This run uses the ASAP7 PDK with modified .lib files. The gates' delay, capacitance and power values were changed, so the results differ from those of the original ASAP7. The other PDK files (.lef, .gds, wire RC) are unchanged.

File: config.mk
export PLATFORM = asap7
export DESIGN_NAME = reg_access_master
export DESIGN_NICKNAME = d
export VERILOG_FILES = /design/src/rtl/reg_access_master.sv
export SDC_FILE = /design/constraint.sdc
export NUM_CORES = 1
export LEC_CHECK = 0
export BUFFER_PORTS_ARGS = -buffer_cell BUFx2_ASAP7_75t_R
export CORE_ASPECT_RATIO = 0.75
export CORE_MARGIN = 1
export CORE_UTILIZATION = 49
export CORNER = TC
export CTS_CLUSTER_DIAMETER = 20
export DETAILED_ROUTE_END_ITERATION = 12
export GPL_ROUTABILITY_DRIVEN = 0
export PLACE_DENSITY_LB_ADDON = 0.25
export SETUP_SLACK_MARGIN = 10.0
export SLEW_MARGIN = 20
export SYNTH_ARGS = -nofsm -noshare
export SYNTH_HDL_FRONTEND = slang
export SYNTH_SLANG_ARGS = --single-unit
export TC_NLDM_LIB_FILES = /design/modified/asap7sc7p5t_AO_RVT_TT_nldm_211120.lib /design/modified/asap7sc7p5t_INVBUF_RVT_TT_nldm_220122.lib /design/modified/asap7sc7p5t_OA_RVT_TT_nldm_211120.lib /design/modified/asap7sc7p5t_SIMPLE_RVT_TT_nldm_211120.lib /design/modified/asap7sc7p5t_SEQ_RVT_TT_nldm_220123.lib
File: constraint.sdc
# times in ps, capacitances in fF
create_clock -name clk -period 230 [get_ports clk]
set_input_delay 34.5 -clock clk [delete_from_list [all_inputs] [get_ports clk]]
set_output_delay 34.5 -clock clk [all_outputs]
set_load 1 [all_outputs]
File: src/rtl/reg_access_master.sv
// reg_access_master: round-robin write/readback-verify master for the 16-bit register store.
// Two clients request writes; each grant runs WRITE, READ (RD_LAT cycles), CHECK, ACK.
module reg_access_master #(
    parameter int DATA_W = 16,
    parameter int RD_LAT = 1
) (
    input  logic              clk,
    input  logic              rst_n,
    input  logic              req1,
    input  logic [DATA_W-1:0] data1,
    output logic              ack1,
    input  logic              req2,
    input  logic [DATA_W-1:0] data2,
    output logic              ack2,
    output logic              write_enable,
    output logic              read_enable,
    output logic [DATA_W-1:0] wr_data,
    output logic              src_sel,
    input  logic [DATA_W-1:0] rd_data,
    output logic              err_flag,
    output logic [7:0]        err_count,
    output logic [7:0]        txn_count
);
    typedef enum logic [2:0] {IDLE, WRITE, READ, CHECK, ACK} state_t;

    localparam logic [3:0] CNT_INIT = 4'(RD_LAT - 1);

    state_t            state_q, state_d;
    logic [3:0]        cnt_q, cnt_d;
    logic              prio_q, prio_d;
    logic [DATA_W-1:0] wr_q, wr_d;
    logic [DATA_W-1:0] rd_q, rd_d;
    logic              src_q, src_d;
    logic              err_q, err_d;
    logic [7:0]        errc_q, errc_d;
    logic [7:0]        txn_q, txn_d;
    logic              we_q, we_d;
    logic              re_q, re_d;
    logic              ack1_q, ack1_d;
    logic              ack2_q, ack2_d;
    logic              grant2;

    // prio_q = 1 means client 2 wins a tie
    assign grant2 = req2 && (!req1 || prio_q);

    always_comb begin
        state_d = state_q;
        cnt_d   = cnt_q;
        prio_d  = prio_q;
        wr_d    = wr_q;
        rd_d    = rd_q;
        src_d   = src_q;
        err_d   = err_q;
        errc_d  = errc_q;
        txn_d   = txn_q;
        case (state_q)
            IDLE: if (req1 || req2) begin
                src_d   = grant2;
                wr_d    = grant2 ? data2 : data1;
                state_d = WRITE;
            end
            WRITE: begin
                cnt_d   = CNT_INIT;
                state_d = READ;
            end
            READ: if (cnt_q == 4'd0) begin
                rd_d    = rd_data;
                state_d = CHECK;
            end else begin
                cnt_d = cnt_q - 4'd1;
            end
            CHECK: begin
                err_d   = err_q || (rd_q != wr_q);
                errc_d  = (rd_q != wr_q && errc_q != 8'hFF) ? errc_q + 8'd1 : errc_q;
                txn_d   = txn_q + 8'd1;
                state_d = ACK;
            end
            ACK: begin
                prio_d  = !src_q;
                state_d = IDLE;
            end
            default: state_d = IDLE;
        endcase
        // strobes are registered copies of the upcoming state so every output is a flop
        we_d   = state_d == WRITE;
        re_d   = state_d == READ;
        ack1_d = state_d == ACK && !src_d;
        ack2_d = state_d == ACK && src_d;
    end

    always_ff @(posedge clk or negedge rst_n) begin
        if (!rst_n) begin
            state_q <= IDLE;
            cnt_q   <= '0;
            prio_q  <= 1'b0;
            wr_q    <= '0;
            rd_q    <= '0;
            src_q   <= 1'b0;
            err_q   <= 1'b0;
            errc_q  <= '0;
            txn_q   <= '0;
            we_q    <= 1'b0;
            re_q    <= 1'b0;
            ack1_q  <= 1'b0;
            ack2_q  <= 1'b0;
        end else begin
            state_q <= state_d;
            cnt_q   <= cnt_d;
            prio_q  <= prio_d;
            wr_q    <= wr_d;
            rd_q    <= rd_d;
            src_q   <= src_d;
            err_q   <= err_d;
            errc_q  <= errc_d;
            txn_q   <= txn_d;
            we_q    <= we_d;
            re_q    <= re_d;
            ack1_q  <= ack1_d;
            ack2_q  <= ack2_d;
        end
    end

    assign write_enable = we_q;
    assign read_enable  = re_q;
    assign wr_data      = wr_q;
    assign src_sel      = src_q;
    assign ack1         = ack1_q;
    assign ack2         = ack2_q;
    assign err_flag     = err_q;
    assign err_count    = errc_q;
    assign txn_count    = txn_q;
endmodule
File: asap7_excerpts/config.mk
# From asap7/config.mk (excerpt)
# A value set with ?= is a default, which the design's own settings replace.
export DONT_USE_CELLS          = *x1p*_ASAP7* *xp*_ASAP7*
export DONT_USE_CELLS          += SDF* ICG*
export PLACE_DENSITY ?= 0.60
export MIN_ROUTING_LAYER       ?= M2
export MIN_CLK_ROUTING_LAYER   ?= M4
export MAX_ROUTING_LAYER       ?= M7
File: asap7_excerpts/tech.lef
# From asap7/lef/asap7_tech_1x_201209.lef (excerpt)
LAYER M2
  TYPE ROUTING ;
  DIRECTION HORIZONTAL ;
  WIDTH 0.018 ;
  PITCH 0.045 0.036 ;
END M2
LAYER M3
  TYPE ROUTING ;
  DIRECTION VERTICAL ;
  PITCH 0.036 ;
  WIDTH 0.018 ;
END M3
LAYER M4
  TYPE ROUTING ;
  DIRECTION HORIZONTAL ;
  PITCH 0.048 ;
  WIDTH 0.024 ;
END M4
LAYER M5
  TYPE ROUTING ;
  DIRECTION VERTICAL ;
  PITCH 0.048 ;
  WIDTH 0.024 ;
END M5
LAYER M6
  TYPE ROUTING ;
  DIRECTION HORIZONTAL ;
  PITCH 0.064 ;
  WIDTH 0.032 ;
END M6
LAYER M7
  TYPE ROUTING ;
  DIRECTION VERTICAL ;
  PITCH 0.064 ;
  WIDTH 0.032 ;
  TYPE ROUTING ;
  DIRECTION VERTICAL ;
END M7
# From asap7/lef/asap7sc7p5t_28_R_1x_220121a.lef (excerpt)
SITE asap7sc7p5t
  CLASS CORE ;
  SIZE 0.054 BY 0.270 ;
END asap7sc7p5t
File: asap7_excerpts/setRC.tcl
# From asap7/setRC.tcl (excerpt)
# kohm/um and fF/um, for estimates until the routed wires are extracted.
set_layer_rc -layer M2 -resistance 4.62311E-02 -capacitance 1.84542E-01
set_layer_rc -layer M3 -resistance 3.63251E-02 -capacitance 1.53955E-01
set_layer_rc -layer M4 -resistance 2.03083E-02 -capacitance 1.89434E-01
set_layer_rc -layer M5 -resistance 1.93005E-02 -capacitance 1.71593E-01
set_layer_rc -layer M6 -resistance 1.18619E-02 -capacitance 1.76146E-01
set_layer_rc -layer M7 -resistance 1.25311E-02 -capacitance 1.47030E-01
set_wire_rc -signal -resistance 3.23151E-02 -capacitance 1.73323E-01
set_wire_rc -clock -resistance 5.13971E-02 -capacitance 1.44549E-01
File: asap7_excerpts/modified/cells.lib
/* modified .lib (not the original values) */
/* Excerpt of the modified library that the flow read. Cells: for some kinds of gate, the type with
   the most instances after synthesis of the first run. It also covers part of the worst setup path
   after synthesis of the first run. Delay tables are given for some arcs of that path, cut to the
   rows and columns near its slews and loads. Where several tables fit an arc's edges, the slowest
   sets its delay; tables that set no delay on this path are left out. Further tables are examples,
   with their first few index points only. All files have the units and conditions of the first.
   Other cells, attributes and tables are omitted. */
/* /design/modified/asap7sc7p5t_AO_RVT_TT_nldm_211120.lib (modified) */
library (asap7sc7p5t_AO_RVT_TT_nldm_211120) {
  delay_model : table_lookup;
  capacitive_load_unit (1,ff);
  leakage_power_unit : "1pW";
  time_unit : "1ps";
  voltage_unit : "1V";
  nom_voltage : 0.7;
  lu_table_template (delay_template_7x7_x1) {
    variable_1 : input_net_transition;
    variable_2 : total_output_net_capacitance;
  }
  cell (AO21x1_ASAP7_75t_R) {
    area : 0.08748;
    leakage_power () {
      value : 241.453;
    }
    pin (Y) {
      direction : output;
      function : "(A1 * A2) + (B)";
      timing () {
        related_pin : "A1";
        timing_sense : positive_unate;
        timing_type : combinational;
        cell_rise (delay_template_7x7_x1) {
          index_1 ("5, 10, 20");
          index_2 ("0.72, 1.44");
          values ( \
            "12.2848, 14.696", \
            "13.1011, 15.5111", \
            "14.6005, 17.0131" \
          );
        }
      }
    }
    pin (A1) {
      direction : input;
      capacitance : 0.472621;
    }
    pin (A2) {
      direction : input;
      capacitance : 0.484517;
    }
    pin (B) {
      direction : input;
      capacitance : 0.485126;
    }
  }
}
/* /design/modified/asap7sc7p5t_INVBUF_RVT_TT_nldm_220122.lib (modified) */
library (asap7sc7p5t_INVBUF_RVT_TT_nldm_211120) {
  lu_table_template (delay_template_7x7_x1) {
    variable_1 : input_net_transition;
    variable_2 : total_output_net_capacitance;
  }
  power_lut_template (power_template_7x7_x1) {
    variable_1 : input_transition_time;
    variable_2 : total_output_net_capacitance;
  }
  cell (BUFx2_ASAP7_75t_R) {
    area : 0.0729;
    leakage_power () {
      value : 221.01;
    }
    pin (Y) {
      direction : output;
      function : "A";
      timing () {
        related_pin : "A";
        timing_sense : positive_unate;
        timing_type : combinational;
        cell_rise (delay_template_7x7_x1) {
          index_1 ("5, 10");
          index_2 ("1.44, 2.88");
          values ( \
            "15.2538, 18.2403", \
            "16.855, 19.7787" \
          );
        }
      }
    }
    pin (A) {
      direction : input;
      capacitance : 0.432766;
    }
  }
  cell (INVx1_ASAP7_75t_R) {
    area : 0.04374;
    leakage_power () {
      value : 106.922;
    }
    pin (Y) {
      direction : output;
      function : "!A";
      timing () {
        related_pin : "A";
        timing_sense : negative_unate;
        timing_type : combinational;
        cell_rise (delay_template_7x7_x1) {
          index_1 ("5, 10");
          index_2 ("0.72, 1.44");
          values ( \
            "5.59479, 7.97141", \
            "7.04648, 9.40888" \
          );
        }
      }
      internal_power () {
        related_pin : "A";
        rise_power (power_template_7x7_x1) {
          index_1 ("5, 10");
          index_2 ("0.72, 1.44");
          values ( \
            "0.144675, 0.148461", \
            "0.138322, 0.141893" \
          );
        }
      }
    }
    pin (A) {
      direction : input;
      capacitance : 0.415352;
    }
  }
}
/* /design/modified/asap7sc7p5t_OA_RVT_TT_nldm_211120.lib (modified) */
library (asap7sc7p5t_OA_RVT_TT_nldm_211120) {
  lu_table_template (delay_template_7x7_x1) {
    variable_1 : input_net_transition;
    variable_2 : total_output_net_capacitance;
  }
  cell (OA211x2_ASAP7_75t_R) {
    area : 0.11664;
    leakage_power () {
      value : 313.723;
    }
    pin (Y) {
      direction : output;
      function : "(A1 * B * C) + (A2 * B * C)";
      timing () {
        related_pin : "B";
        timing_sense : positive_unate;
        timing_type : combinational;
        when : "(A1 * A2 * C)";
        cell_fall (delay_template_7x7_x1) {
          index_1 ("5, 10");
          index_2 ("1.44, 2.88, 5.76, 11.52");
          values ( \
            "37.1954, 41.445, 48.2588, 59.6078", \
            "39.0455, 43.3308, 50.1044, 61.4497" \
          );
        }
      }
    }
    pin (A1) {
      direction : input;
      capacitance : 0.47833;
    }
    pin (A2) {
      direction : input;
      capacitance : 0.50657;
    }
    pin (B) {
      direction : input;
      capacitance : 0.385936;
    }
    pin (C) {
      direction : input;
      capacitance : 0.396365;
    }
  }
}
/* /design/modified/asap7sc7p5t_SIMPLE_RVT_TT_nldm_211120.lib (modified) */
library (asap7sc7p5t_SIMPLE_RVT_TT_nldm_211120) {
  lu_table_template (delay_template_7x7_x1) {
    variable_1 : input_net_transition;
    variable_2 : total_output_net_capacitance;
  }
  power_lut_template (power_template_7x7_x1) {
    variable_1 : input_transition_time;
    variable_2 : total_output_net_capacitance;
  }
  cell (AND2x2_ASAP7_75t_R) {
    area : 0.08748;
    leakage_power () {
      value : 346.006;
    }
    pin (Y) {
      direction : output;
      function : "(A * B)";
    }
    pin (A) {
      direction : input;
      capacitance : 0.338328;
    }
    pin (B) {
      direction : input;
      capacitance : 0.368425;
    }
  }
  cell (AND3x1_ASAP7_75t_R) {
    area : 0.08748;
    pin (Y) {
      direction : output;
      function : "(A * B * C)";
      timing () {
        related_pin : "C";
        timing_sense : positive_unate;
        timing_type : combinational;
        cell_fall (delay_template_7x7_x1) {
          index_1 ("20, 40");
          index_2 ("0.72, 1.44, 2.88");
          values ( \
            "14.3445, 16.223, 19.6804", \
            "18.1843, 20.1424, 23.6881" \
          );
        }
      }
    }
    pin (A) {
      direction : input;
      capacitance : 0.412828;
    }
    pin (B) {
      direction : input;
      capacitance : 0.387111;
    }
    pin (C) {
      direction : input;
      capacitance : 0.386603;
    }
  }
  cell (NAND2x1_ASAP7_75t_R) {
    area : 0.08748;
    leakage_power () {
      value : 139.59;
    }
    pin (Y) {
      direction : output;
      function : "(!A) + (!B)";
      timing () {
        related_pin : "A";
        timing_sense : negative_unate;
        timing_type : combinational;
        cell_rise (delay_template_7x7_x1) {
          index_1 ("5, 10, 20");
          index_2 ("0.72, 1.44");
          values ( \
            "7.05643, 9.07208", \
            "8.2229, 10.3047", \
            "10.7105, 12.7531" \
          );
        }
      }
    }
    pin (A) {
      direction : input;
      capacitance : 0.802048;
    }
    pin (B) {
      direction : input;
      capacitance : 0.802168;
    }
  }
  cell (NOR2x1_ASAP7_75t_R) {
    area : 0.08748;
    leakage_power () {
      value : 137.866;
    }
    pin (Y) {
      direction : output;
      function : "(!A * !B)";
      timing () {
        related_pin : "A";
        timing_sense : negative_unate;
        timing_type : combinational;
        cell_rise (delay_template_7x7_x1) {
          index_1 ("5, 10");
          index_2 ("0.72, 1.44, 2.88");
          values ( \
            "7.12204, 9.27502, 13.5164", \
            "8.27587, 10.4459, 14.7093" \
          );
        }
      }
    }
    pin (A) {
      direction : input;
      capacitance : 0.720979;
    }
    pin (B) {
      direction : input;
      capacitance : 0.73237;
    }
  }
  cell (OR3x1_ASAP7_75t_R) {
    area : 0.08748;
    leakage_power () {
      value : 192.634;
    }
    pin (Y) {
      direction : output;
      function : "(A) + (B) + (C)";
    }
    pin (A) {
      direction : input;
      capacitance : 0.579679;
    }
    pin (B) {
      direction : input;
      capacitance : 0.542001;
    }
    pin (C) {
      direction : input;
      capacitance : 0.542281;
    }
  }
  cell (OR5x1_ASAP7_75t_R) {
    area : 0.11664;
    pin (Y) {
      direction : output;
      function : "(A) + (B) + (C) + (D) + (E)";
      timing () {
        related_pin : "D";
        timing_sense : positive_unate;
        timing_type : combinational;
        cell_fall (delay_template_7x7_x1) {
          index_1 ("20, 40, 80");
          index_2 ("0.72, 1.44");
          values ( \
            "39.7128, 43.4693", \
            "42.6588, 46.4261", \
            "47.1892, 51.0543" \
          );
        }
      }
    }
    pin (A) {
      direction : input;
      capacitance : 0.506328;
    }
    pin (B) {
      direction : input;
      capacitance : 0.460274;
    }
    pin (C) {
      direction : input;
      capacitance : 0.458646;
    }
    pin (D) {
      direction : input;
      capacitance : 0.459263;
    }
    pin (E) {
      direction : input;
      capacitance : 0.495825;
    }
  }
  cell (TIEHIx1_ASAP7_75t_R) {
    area : 0.04374;
    leakage_power () {
      value : 1.15742;
    }
    pin (H) {
      direction : output;
      function : "1";
    }
  }
  cell (XNOR2x1_ASAP7_75t_R) {
    area : 0.17496;
    pin (Y) {
      direction : output;
      function : "(A * B) + (!A * !B)";
      timing () {
        related_pin : "B";
        timing_sense : negative_unate;
        timing_type : combinational;
        when : "!A";
        cell_rise (delay_template_7x7_x1) {
          index_1 ("5, 10");
          index_2 ("0.72, 1.44");
          values ( \
            "7.49191, 9.64753", \
            "8.51207, 10.6769" \
          );
        }
      }
    }
    pin (A) {
      direction : input;
      capacitance : 1.35241;
    }
    pin (B) {
      direction : input;
      capacitance : 1.34955;
    }
  }
  cell (XOR2x2_ASAP7_75t_R) {
    area : 0.16038;
    leakage_power () {
      value : 363.728;
    }
    pin (Y) {
      direction : output;
      function : "(A * !B) + (!A * B)";
      internal_power () {
        related_pin : "B";
        when : "!A";
        rise_power (power_template_7x7_x1) {
          index_1 ("5, 10, 20");
          index_2 ("1.44, 2.88");
          values ( \
            "0.198059, 0.204253", \
            "0.195256, 0.201792", \
            "0.192468, 0.198288" \
          );
        }
      }
    }
    pin (A) {
      direction : input;
      capacitance : 0.819545;
    }
    pin (B) {
      direction : input;
      capacitance : 0.865108;
    }
  }
}
/* /design/modified/asap7sc7p5t_SEQ_RVT_TT_nldm_220123.lib (modified) */
library (asap7sc7p5t_SEQ_RVT_TT_nldm_220123) {
  lu_table_template (delay_template_7x7) {
    variable_1 : input_net_transition;
    variable_2 : total_output_net_capacitance;
  }
  power_lut_template (passive_power_template_7x1) {
    variable_1 : input_transition_time;
  }
  cell (DFFASRHQNx1_ASAP7_75t_R) {
    area : 0.37908;
    leakage_power () {
      value : 366.465;
    }
    pin (QN) {
      direction : output;
      function : "IQN";
      timing () {
        related_pin : "CLK";
        timing_sense : non_unate;
        timing_type : rising_edge;
        cell_fall (delay_template_7x7) {
          index_1 ("5, 10, 20");
          index_2 ("1.44, 2.88");
          values ( \
            "43.0184, 49.7399", \
            "44.2948, 51.0196", \
            "46.7805, 53.5066" \
          );
        }
      }
    }
    pin (CLK) {
      direction : input;
      capacitance : 0.439754;
      internal_power () {
        when : "(!D * !RESETN * !SETN * !QN)";
        rise_power (passive_power_template_7x1) {
          index_1 ("5, 10, 20");
          values ( \
            "0.267014, 0.264108, 0.259228" \
          );
        }
      }
    }
    pin (D) {
      direction : input;
      capacitance : 0.533595;
    }
    pin (RESETN) {
      direction : input;
      capacitance : 0.7028;
    }
    pin (SETN) {
      direction : input;
      capacitance : 1.02548;
    }
    ff (IQN,IQNN) {
      clear : "!SETN";
      clocked_on : "CLK";
      next_state : "!D";
      preset : "!RESETN";
    }
  }
}
# results with the modified .lib
Cells and area after synthesis of the first run, for the excerpt's cell types
Cells by type
  INVx1: number 66, area of all instances 2.887 um^2
  DFFASRHQNx1: number 62, area of all instances 23.503 um^2
  NOR2x1: number 22, area of all instances 1.925 um^2
  AO21x1: number 20, area of all instances 1.750 um^2
  NAND2x1: number 20, area of all instances 1.750 um^2
  XOR2x2: number 17, area of all instances 2.726 um^2
  OA211x2: number 17, area of all instances 1.983 um^2
  BUFx2: number 9, area of all instances 0.656 um^2
  OR3x1: number 8, area of all instances 0.700 um^2
  AND2x2: number 6, area of all instances 0.525 um^2
  XNOR2x1: number 4, area of all instances 0.700 um^2
  OR5x1: number 4, area of all instances 0.467 um^2
  AND3x1: number 4, area of all instances 0.350 um^2
  TIEHIx1: number 1, area of all instances 0.044 um^2
  types not in the excerpt (10): number 47, area of all instances 5.701 um^2
  total: number 307, area of all instances 45.665 um^2

Slew, load and delay along the worst setup path after synthesis of the first run
OpenSTA, ideal clock, no wires.
Start of the path
  kind: register to register
  launch clock arrival: 0.0 ps
Arc by arc
  DFFASRHQNx1: arc CLK to QN, edge in and out rise to fall, input slew 0.0 ps, fanout 4, load capacitance 2.78 fF, cell delay 48.0 ps, output arrival 48.0 ps
  OR5x1: arc D to Y, edge in and out fall to fall, input slew 27.7 ps, fanout 2, load capacitance 0.96 fF, cell delay 42.1 ps, output arrival 90.1 ps
  OR3x1: arc C to Y, edge in and out fall to fall, input slew 14.9 ps, fanout 2, load capacitance 1.44 fF, cell delay 28.0 ps, output arrival 118.1 ps
  OR2x2: arc B to Y, edge in and out fall to fall, input slew 14.1 ps, fanout 1, load capacitance 0.38 fF, cell delay 19.0 ps, output arrival 137.1 ps
  OA211x2: arc B to Y, edge in and out fall to fall, input slew 6.5 ps, fanout 7, load capacitance 4.52 fF, cell delay 45.9 ps, output arrival 183.0 ps
  AND3x1: arc C to Y, edge in and out fall to fall, input slew 27.4 ps, fanout 1, load capacitance 1.35 fF, cell delay 17.4 ps, output arrival 200.4 ps
  XNOR2x1: arc B to Y, edge in and out fall to rise, input slew 8.9 ps, fanout 1, load capacitance 0.53 fF, cell delay 7.7 ps, output arrival 208.1 ps
End of the path
  arrival: 208.1 ps
  required time: 213.8 ps
  path slack: 5.7 ps

# results with the modified .lib
==> results of run 1 <==
==> path summary, 6_finish.rpt <==
| kind | cells past startpoint | end | slack (ps) |
|---|---|---|---|
| worst max register to register | 6 | err_count[5] | 6 |
| worst max-delay path | 6 | err_count[5] | 6 |
| worst min register to register | 1 | cnt_q[3] | 39 |
| min in group clk | 3 | rd_q[8] | 13 |
| worst min-delay path | 2 | rd_q[4] | 7 |
| max in group asynchronous | 3 | rd_q[1] | 154 |
==> sequential cells by signal, indices dropped and copies added (netlist names) <==
register	cells
read_enable	1
wr_data	16
ack1	1
state_q	3
ack2	1
write_enable	1
txn_count	8
rd_q	16
prio_q	1
err_count	8
err_flag	1
cnt_q	4
src_sel	1
==> logic make-up after synthesis <==
kind of cell              after synthesis  share of synthesized area (%)
AOI/OAI and AO/OA                      66                          15.71
and+or+nand+nor                        74                          14.81
xor gates and xnor gates               28                          9.962
DFF                                    62                          51.47
other                                   1                        0.09579
buffers and inverters                  76                          7.950
==> layout by cell type (no fill, tap or decap), types with 2 or more instances in the layout <==
master	count
BUFx2	106
INVx1	65
DFFASRHQNx1	62
TIEHIx1	62
BUFx3	24
NOR2x1	21
AO21x1	20
NAND2x1	20
AOI21x1	19
XOR2x2	17
OA211x2	17
BUFx4	10
OR3x1	8
XNOR2x2	7
AND2x2	6
OAI21x1	5
AND3x1	4
OR2x2	4
OR5x1	4
XNOR2x1	4
OAI22x1	3
OR4x1	3
BUFx4f	3
BUFx6f	3
AND2x4	2
OA21x2	2
BUFx16f	2
==> stage by stage <==
stage | total power [W] | area (um2)
after CTS | 0.001821 | 61.28
after floorplan | 0.001168 | 48.33
after detailed placement | 0.001444 | 57.75
final | 0.001827 | 61.76
after global routing | 0.001889 | 61.76
after global placement | 0.001433 | 57.75
==> layer usage <==
| layer | part of all wire, % | track usage, % | wire, um |
|---|---|---|---|
| M7 | 0 | 0 | 0 |
| M6 | 0.23 | 0 | 2 |
| M5 | 5.3 | 2.986 | 47 |
| M4 | 12 | 4.436 | 103 |
| M3 | 46 | 15.04 | 410 |
| M2 | 36 | 17.54 | 322 |
==> power groups by stage <==
stage | Combinational [W] | Sequential (W) | Clock (W)
global placement | 0.000832 | 0.000600 | 0
global route | 0.000919 | 0.000602 | 0.000368
CTS | 0.000870 | 0.000595 | 0.000357
floorplan | 0.000565 | 0.000603 | 0
finish | 0.000878 | 0.000594 | 0.000355
detailed placement | 0.000839 | 0.000604 | 0
==> final cells by class <==
type,count,share of cell area (%)
sequential,62,38.05
multi-input combinational,168,30.03
timing repair buffer,133,16.62
inverter,66,4.698
tie,62,4.391
clock buffer,15,3.258
tap,60,2.833
clock inverter,1,0.1180
==> synth_stat cells, drive strengths merged <==
| master | count |
|---|---|
| NAND2 | 20 |
| AO21 | 20 |
| OAI21 | 5 |
| OR5 | 4 |
| BUF | 10 |
| OR3 | 8 |
| OR2 | 4 |
| XOR2 | 17 |
| AOI21 | 19 |
| OR4 | 3 |
| OA211 | 17 |
| AND3 | 4 |
| AND2 | 8 |
| INV | 66 |
| XNOR2 | 11 |
| TIEHI | 1 |
| DFFASRHQN | 62 |
| OAI22 | 3 |
| NOR2 | 22 |
| OA21 | 2 |
| AND4 | 1 |
==> critical path, cell delays in order, from the launching register on <==
cell         delay [ps]
DFFASRHQNx1          47
XOR2x2               22
OR4x1                31
OR5x1                36
OA211x2              47
AND2x4               19
XNOR2x1               8
==> what timing repair did <==
action,CTS,global route
hold endpoints to repair,21,2
endpoints found under the setup margin,7,23
pin swaps,3,3
setup buffers,4,3
hold buffers,15,2
gates resized for setup,0,2
==> out/qor.txt, run 1 <==
Cell Area, Synth: 45.67 um2
Cells after synthesis: 307
Via count: 3315
Worst Max-Slew Pin Slew: 90.44 ps
Tmin final: 223.9 ps
Crit path kind: reg2reg
Initial drt markers: 50
Final non-filler cell total: 567
Share of cells above drive strength 1: 40.63%
Worst-case clock buffer depth: 2
Layout overhead on the synthesized area: 35.25%
Combinational power share: 48.1%
Setup tns final: 0 ps
Clock sinks: 62
Synth Warn #: 1
#FFs+latches synth: 62
Number of instances in the placed design: 527
Tcrit/Tclk final: 97.33%
Height of the die: 10.36 um
Endpoints failing hold: 0
Hold Path Class: in2async
IO Port Bufs: 89
RSZ-0062 raised after global routing: yes
Power per cell area: 29580 nW/um2
GRT overflow: 0
Initial Util: 50.93%
Req. time, crit path: 269 ps
Global-route wire length before repair: 1.436 mm
Part of the power in registers: 32.5%
Synth Area per Inst: 0.1487 um2
CP Launch Type: flop
Reg clk slew, reported paths: 18 ps
# setup viols final: 0
Die width: 13.15 um
Final antenna-violating net count: 0
Later-pin clock latency in the skew report: 52 ps
Outcome: finished clean
Reg2Reg Launch Point: rd_q[0]
Core area: 89.67 um2
CTS tree: built
Vias per inst: 5.847
Root buf cell: BUFx4
Pre-CTS setup slack: 6.221 ps
Ant. Diodes: 0
WL final: 886 um
Setup WS post-layout: 6.144 ps
# DRC: 0
Max_cap viols: 0
Layout Skew: 3.278 ps
Dominant cells by area after synthesis: DFFASRHQNx1, INVx1, XOR2x2
Synth area leader: DFFASRHQNx1
Setup crit end kind: flop
Register Area: 23.50 um2
DIE AREA: 136.2 um2
Row cnt: 30
Sw frac: 29.84%
Critical path peak fanout: 7
Power share of the clock group: 19.4%
Total CTS buffers: 9
Post-synth top area share: 51.47%
Slew margin rel.: 71.74%
I/O pin count: 90
Final count of pins violating max slew: 0
Total GRT Usage: 8.094%
Leakage: 69.40 nW
Utilization after layout: 68.88%
Sequential area share after synthesis: 51.47%
P_sw: 0.0005451 W
VDD IR-drop max: 12600 uV
Post-Route Hold Slack: 7.378 ps
CP Data Arrival Time: 262 ps
DR WL/cell: 1.563 um
Crit. Startpoint: rd_q[0]
Cell-internal power: 0.001281 W
Pin count of the biggest net entering global routing: 34
Vias in the first global route: 3147
Pre-Repair DR Iteration Count: 4
DP Wirelength: 697.7 um
Area of the multi-input gates: 18.55 um2
Synth cell types: 24
Peak Freq: 4467 MHz
Fill count: 457
# H-tree levels: 3
Layout Nets: 554
Note: power is estimated with default switching activity, not from simulation.
==> run 2, diff against run 1 <==
--- a/config.mk
+++ b/config.mk
@@ -8,7 +8,7 @@
 export BUFFER_PORTS_ARGS = -buffer_cell BUFx2_ASAP7_75t_R
 export CORE_ASPECT_RATIO = 0.75
 export CORE_MARGIN = 1
-export CORE_UTILIZATION = 49
+export CORE_UTILIZATION = 58
 export CORNER = TC
 export CTS_CLUSTER_DIAMETER = 20
 export DETAILED_ROUTE_END_ITERATION = 12
==> constraint.sdc (replaced) <==
# times in ps, capacitances in fF
create_clock -name clk -period 260 [get_ports clk]
set_input_delay 39 -clock clk [delete_from_list [all_inputs] [get_ports clk]]
set_output_delay 39 -clock clk [all_outputs]
set_load 1 [all_outputs]
# results with the modified .lib
==> out/qor.txt, run 2 (synthesis results as in run 1) <==
Final antenna-violating net count: 0 (unchanged)
M4 WL: 104 um (+0.97%)
Core area: 77.16 um2 (-14%)
M3 wire len: 437 um (+6.6%)
Slew margin rel.: 72.15% (+0.41 points)
Grt peak-use layer: M3
DIE AREA: 118.6 um2 (-13%)
M4 GRT Util: 5.345% (+0.91 points)
WL M2: 284 um (-12%)
Grt M3 use: 19.62% (+4.6 points)
Height of the die: 9.684 um (-6.5%)
DR WL/cell: 1.625 um (+4.0%)
Req. time, crit path: 305 ps (+36 ps)
Worst-case clock buffer depth: 2 (unchanged)
Global-route wire length before repair: 1.431 mm (-0.35%)
Row cnt: 28 (-6.7%)
Share of cells above drive strength 1: 37.53% (-3.1 points)
Via count: 3271 (-1.3%)
Outcome: finished clean
Pre-Repair DR Iteration Count: 2 (-2)
Area of the multi-input gates: 18.49 um2 (-0.31%)
Worst Max-Slew Pin Slew: 89.12 ps (-1.313 ps)
Worst reg2reg setup slack: 25 ps (+19 ps)
Hold Path Class: in2async
Die width: 12.25 um (-6.9%)
Post-CTS Setup Inserts: 0 (-4)
Later-pin clock latency in the skew report: 54 ps (+2 ps)
CP Launch Type: flop
Setup tns final: 0 ps (unchanged)
Peak Freq: 4250 MHz (-4.9%)
I/O pin count: 90 (unchanged)
GRT overflow: 0 (unchanged)
Final count of pins violating max slew: 0 (unchanged)
IO Port Bufs: 89 (unchanged)
GR Util M2: 18.77% (+1.2 points)
Layout overhead on the synthesized area: 30.52%
Commonest non-fill, non-tap cells in the layout: BUFx2, INVx1, DFFASRHQNx1, TIEHIx1, NOR2x1
Initial Util: 59.18% (+8.3 points)
Power per cell area: 25310 nW/um2 (-14%)
Setup crit end kind: flop
Total GRT Usage: 9.655% (+1.6 points)
Endpoints failing hold: 0 (unchanged)
Max_cap viols: 0 (unchanged)
Tcrit/Tclk final: 90.50% (-6.8 points)
# H-tree levels: 3 (unchanged)
Post-Layout Inst Area: 59.60 um2 (-3.5%)
Reg clk slew, reported paths: 33 ps (+16 ps)
R2r endpoint: err_count[6]
Layout Skew: 5.922 ps (+2.643 ps)
Initial drt markers: 81 (+62%)
Tmin final: 235.3 ps (+11.44 ps)
Register Area: 23.50 um2 (unchanged)
Root buf cell: BUFx2
Clock sinks: 62 (unchanged)
Crit path kind: reg2reg
# setup viols final: 0 (unchanged)
Crit. Startpoint: err_count[2]
Ant. Diodes: 0 (unchanged)
Total CTS buffers: 9 (unchanged)
VDD IR-drop max: 8472 uV (-33%)
Vias per inst: 6.046 (+3.4%)
Critical path peak fanout: 7 (unchanged)
WL final: 879 um (-0.79%)
# DRC: 0 (unchanged)
CTS tree: built
Reg2Reg Depth: 6 (unchanged)
CP Data Arrival Time: 280 ps (+18 ps)
Commonest non-fill, non-tap cell in the layout: BUFx2
Layout Nets: 532 (-4.0%)
Placed Area: 56.26 um2 (-2.6%)
Fill count: 374 (-18%)
DP Wirelength: 665.6 um (-4.6%)
Reg2Reg Launch Point: err_count[2]
RSZ-0062 raised after global routing: no
Leakage: 65.15 nW (-6.1%)
Pin count of the biggest net entering global routing: 42 (+24%)
Vias in the first global route: 3164 (+0.54%)
run 2: per-layer routing:
metal	up-vias	share of wire (%)
M3	233	50
M2	1735	32
M4	61	12
M6	0	0
M5	0	5.9
M7	-	0
M1	1242	-
run 2: area by class of cell:
cell class                 instances  share of cell area [%]
tie                               62                   4.550
clock inverter                     4                  0.8072
tap                               56                   2.740
sequential                        62                   39.43
clock buffer                      12                   2.715
timing repair buffer             111                   13.89
multi-input combinational        168                   31.02
inverter                          66                   4.843
run 2: worst max path at each step:
stage,endpoint,depth (start not counted)
floorplan,err_count[3],6
global placement,err_count[6],6
detailed placement,err_count[5],6
CTS,err_count[6],6
global route,err_count[6],6
finish,err_count[6],6
run 2: timing repair:
item,in CTS,in global routing
gates resized for setup,0,0
endpoints found under the hold margin,36,0
hold buffers,17,0
setup endpoints to repair,0,0
run 2: per-stage QoR:
step	setup WS [ps]	hold slack (ps)	util, %	std cells	total power, W
global route	19.82	7.324	77.25	541	0.001560
CTS	27.02	10.85	77.25	541	0.001512
detailed placement	28.14	39.35	72.92	508	0.001217
finish	24.70	9.489	77.25	541	0.001508
floorplan	35.70	23.34	-	368	0.001033
global placement	30.94	38.54	72.92	508	0.001203
run 2: critical path: stages, from the launching register on:
cell	delay (ps)
DFFASRHQNx1	57
OR5x1	42
OR3x1	29
OR2x2	20
OA211x2	48
AND3x1	19
XNOR2x1	9
run 2: report_power, final:
| group | total, W | switching [W] | internal [W] | leakage (nW) |
|---|---|---|---|---|
| registers | 0.000540 | 0.000107 | 0.000434 | 13.4 |
| logic | 0.000673 | 0.000272 | 0.000400 | 47.0 |
| clock network | 0.000295 | 0.000109 | 0.000186 | 4.82 |
| total | 0.00151 | 0.000488 | 0.00102 | 65.1 |
==> run 3, diff against run 2 <==
--- a/config.mk
+++ b/config.mk
@@ -8,7 +8,7 @@
 export BUFFER_PORTS_ARGS = -buffer_cell BUFx2_ASAP7_75t_R
 export CORE_ASPECT_RATIO = 0.75
 export CORE_MARGIN = 1
-export CORE_UTILIZATION = 58
+export CORE_UTILIZATION = 38
 export CORNER = TC
 export CTS_CLUSTER_DIAMETER = 20
 export DETAILED_ROUTE_END_ITERATION = 12
==> constraint.sdc (replaced) <==
# times in ps, capacitances in fF
create_clock -name clk -period 265 [get_ports clk]
set_input_delay 39.75 -clock clk [delete_from_list [all_inputs] [get_ports clk]]
set_output_delay 39.75 -clock clk [all_outputs]
set_load 1 [all_outputs]
# results with the modified .lib
==> out/qor.txt, run 3 (synthesis results as in run 1) <==
Worst-case clock buffer depth: 2 (unchanged)
Number of instances in the placed design: 520 (+2.4%)
Pre-CTS setup slack: 31.20 ps (+3.064 ps)
Ant. Diodes: 0 (unchanged)
Final count of pins violating max slew: 0 (unchanged)
WL final: 878 um (-0.11%)
Commonest non-fill, non-tap cell in the layout: BUFx2
CTS hold repair buffers: 0 (-17)
Critical path peak fanout: 7 (unchanged)
DIE AREA: 168.5 um2 (+42%)
Row cnt: 34 (+21%)
Global-route wire length before repair: 1.440 mm (+0.63%)
Leakage: 61.51 nW (-5.6%)
Die width: 14.66 um (+20%)
Setup crit end kind: flop
GRT overflow: 0 (unchanged)
Setup WS post-layout: 31.79 ps (+7.089 ps)
Initial Util: 39.54% (-20 points)
Slew margin rel.: 71.57% (-0.58 points)
Reg clk slew, reported paths: 17 ps (-16 ps)
Later-pin clock latency in the skew report: 52 ps (-2 ps)
Commonest non-fill, non-tap cells in the layout: BUFx2, INVx1, DFFASRHQNx1, TIEHIx1, NOR2x1
Peak Freq: 4288 MHz (+0.90%)
Final non-filler cell total: 535 (-1.1%)
Post-CTS Setup Inserts: 0 (unchanged)
Total CTS buffers: 9 (unchanged)
IO Port Bufs: 89 (unchanged)
Root buf cell: BUFx4
Endpoints failing hold: 0 (unchanged)
Req. time, crit path: 305 ps (about the same)
CTS resizes: 0 (unchanged)
# setup viols final: 0 (unchanged)
Vias in the first global route: 3023 (-4.5%)
Final antenna-violating net count: 0 (unchanged)
Initial drt markers: 82 (+1.2%)
Worst Max-Slew Pin Slew: 90.97 ps (+1.848 ps)
Layout overhead on the synthesized area: 27.46%
Pin count of the biggest net entering global routing: 41 (-2.4%)
Core area: 115.5 um2 (+50%)
Max_cap viols: 0 (unchanged)
Power per cell area: 24500 nW/um2 (-3.2%)
# H-tree levels: 3 (unchanged)
DR WL/cell: 1.641 um (+1.0%)
CP Launch Type: flop
CP Data Arrival Time: 273 ps (-7 ps)
Share of cells above drive strength 1: 35.12% (-2.4 points)
Clock sinks: 62 (unchanged)
Vias per inst: 5.793 (-4.2%)
Hold Path Class: in2reg
Layout Skew: 2.990 ps (-2.931 ps)
Layout Nets: 515 (-3.2%)
Height of the die: 11.49 um (+19%)
Fill count: 602 (+61%)
Via count: 3099 (-5.3%)
VDD IR-drop max: 5335 uV (-37%)
DP Wirelength: 691.7 um (+3.9%)
Setup tns final: 0 ps (unchanged)
Tcrit/Tclk final: 88.00% (-2.5 points)
I/O pin count: 90 (unchanged)
# DRC: 0 (unchanged)
RSZ-0062 raised after global routing: no
Crit path kind: reg2reg
CTS tree: built
Total GRT Usage: 6.720% (-2.9 points)
Tmin final: 233.2 ps (-2.089 ps)
Outcome: finished clean
Pre-Repair DR Iteration Count: 3 (+1)
## run 3: power breakdown
group	internal (W)	switching, W	leakage (nW)
combinational	0.000387	0.000261	45.1
clock	0.000157	0.0000871	3.01
sequential	0.000428	0.000106	13.4
## run 3: final timing paths
kind	from	endpoint	slack (ps)	depth (start not counted)
max	err_count[3]	err_count[6]	32	6
min	rd_data[12]	rd_q[12]	4	2
max reg2reg	err_count[3]	err_count[6]	32	6
min reg2reg	cnt_q[3]	cnt_q[3]	39	1
max in group asynchronous	rst_n	cnt_q[3]	187	2
min in group asynchronous	rst_n	rd_q[8]	4	1
## run 3: worst max-delay path, stage by stage, from the launching register on
cell and delay, ps:
DFFASRHQNx1 54, OR5x1 43, OR3x1 29, OR2x2 20, OA211x2 48, AND3x1 18, XNOR2x1 8
## run 3: routing by layer
layer	share of wire (%)	routed length [um]	track usage (%)	up-vias
M1	-	-	-	1208
M5	5.6	49	2.927	0
M2	40	352	15.57	1652
M3	43	379	11.42	191
M7	0	0	0	-
M6	0	0	0	0
M4	11	97	3.694	48
## run 3: final cells by class
type / instances / area [um2] / share of cell area, %
multi-input combinational: 168 / 18.49 / 31.76
sequential: 62 / 23.50 / 40.38
tap: 68 / 1.983 / 3.407
tie: 62 / 2.712 / 4.659
inverter: 66 / 2.887 / 4.960
timing repair buffer: 94 / 7.042 / 12.10
clock buffer: 15 / 1.589 / 2.730
## run 3: through the flow
step | hold slack (ps) | instance area [um2] | total power, W | util, %
global placement | 38.60 | 56.61 | 0.001189 | 49.02
detailed placement | 39.98 | 56.61 | 0.001195 | 49.02
finish | 4.031 | 58.20 | 0.001426 | 50.39
CTS | 2.638 | 58.20 | 0.001438 | 50.39
floorplan | 24.09 | 48.33 | 0.001013 | -
global route | 0.6135 | 58.20 | 0.001485 | 50.39
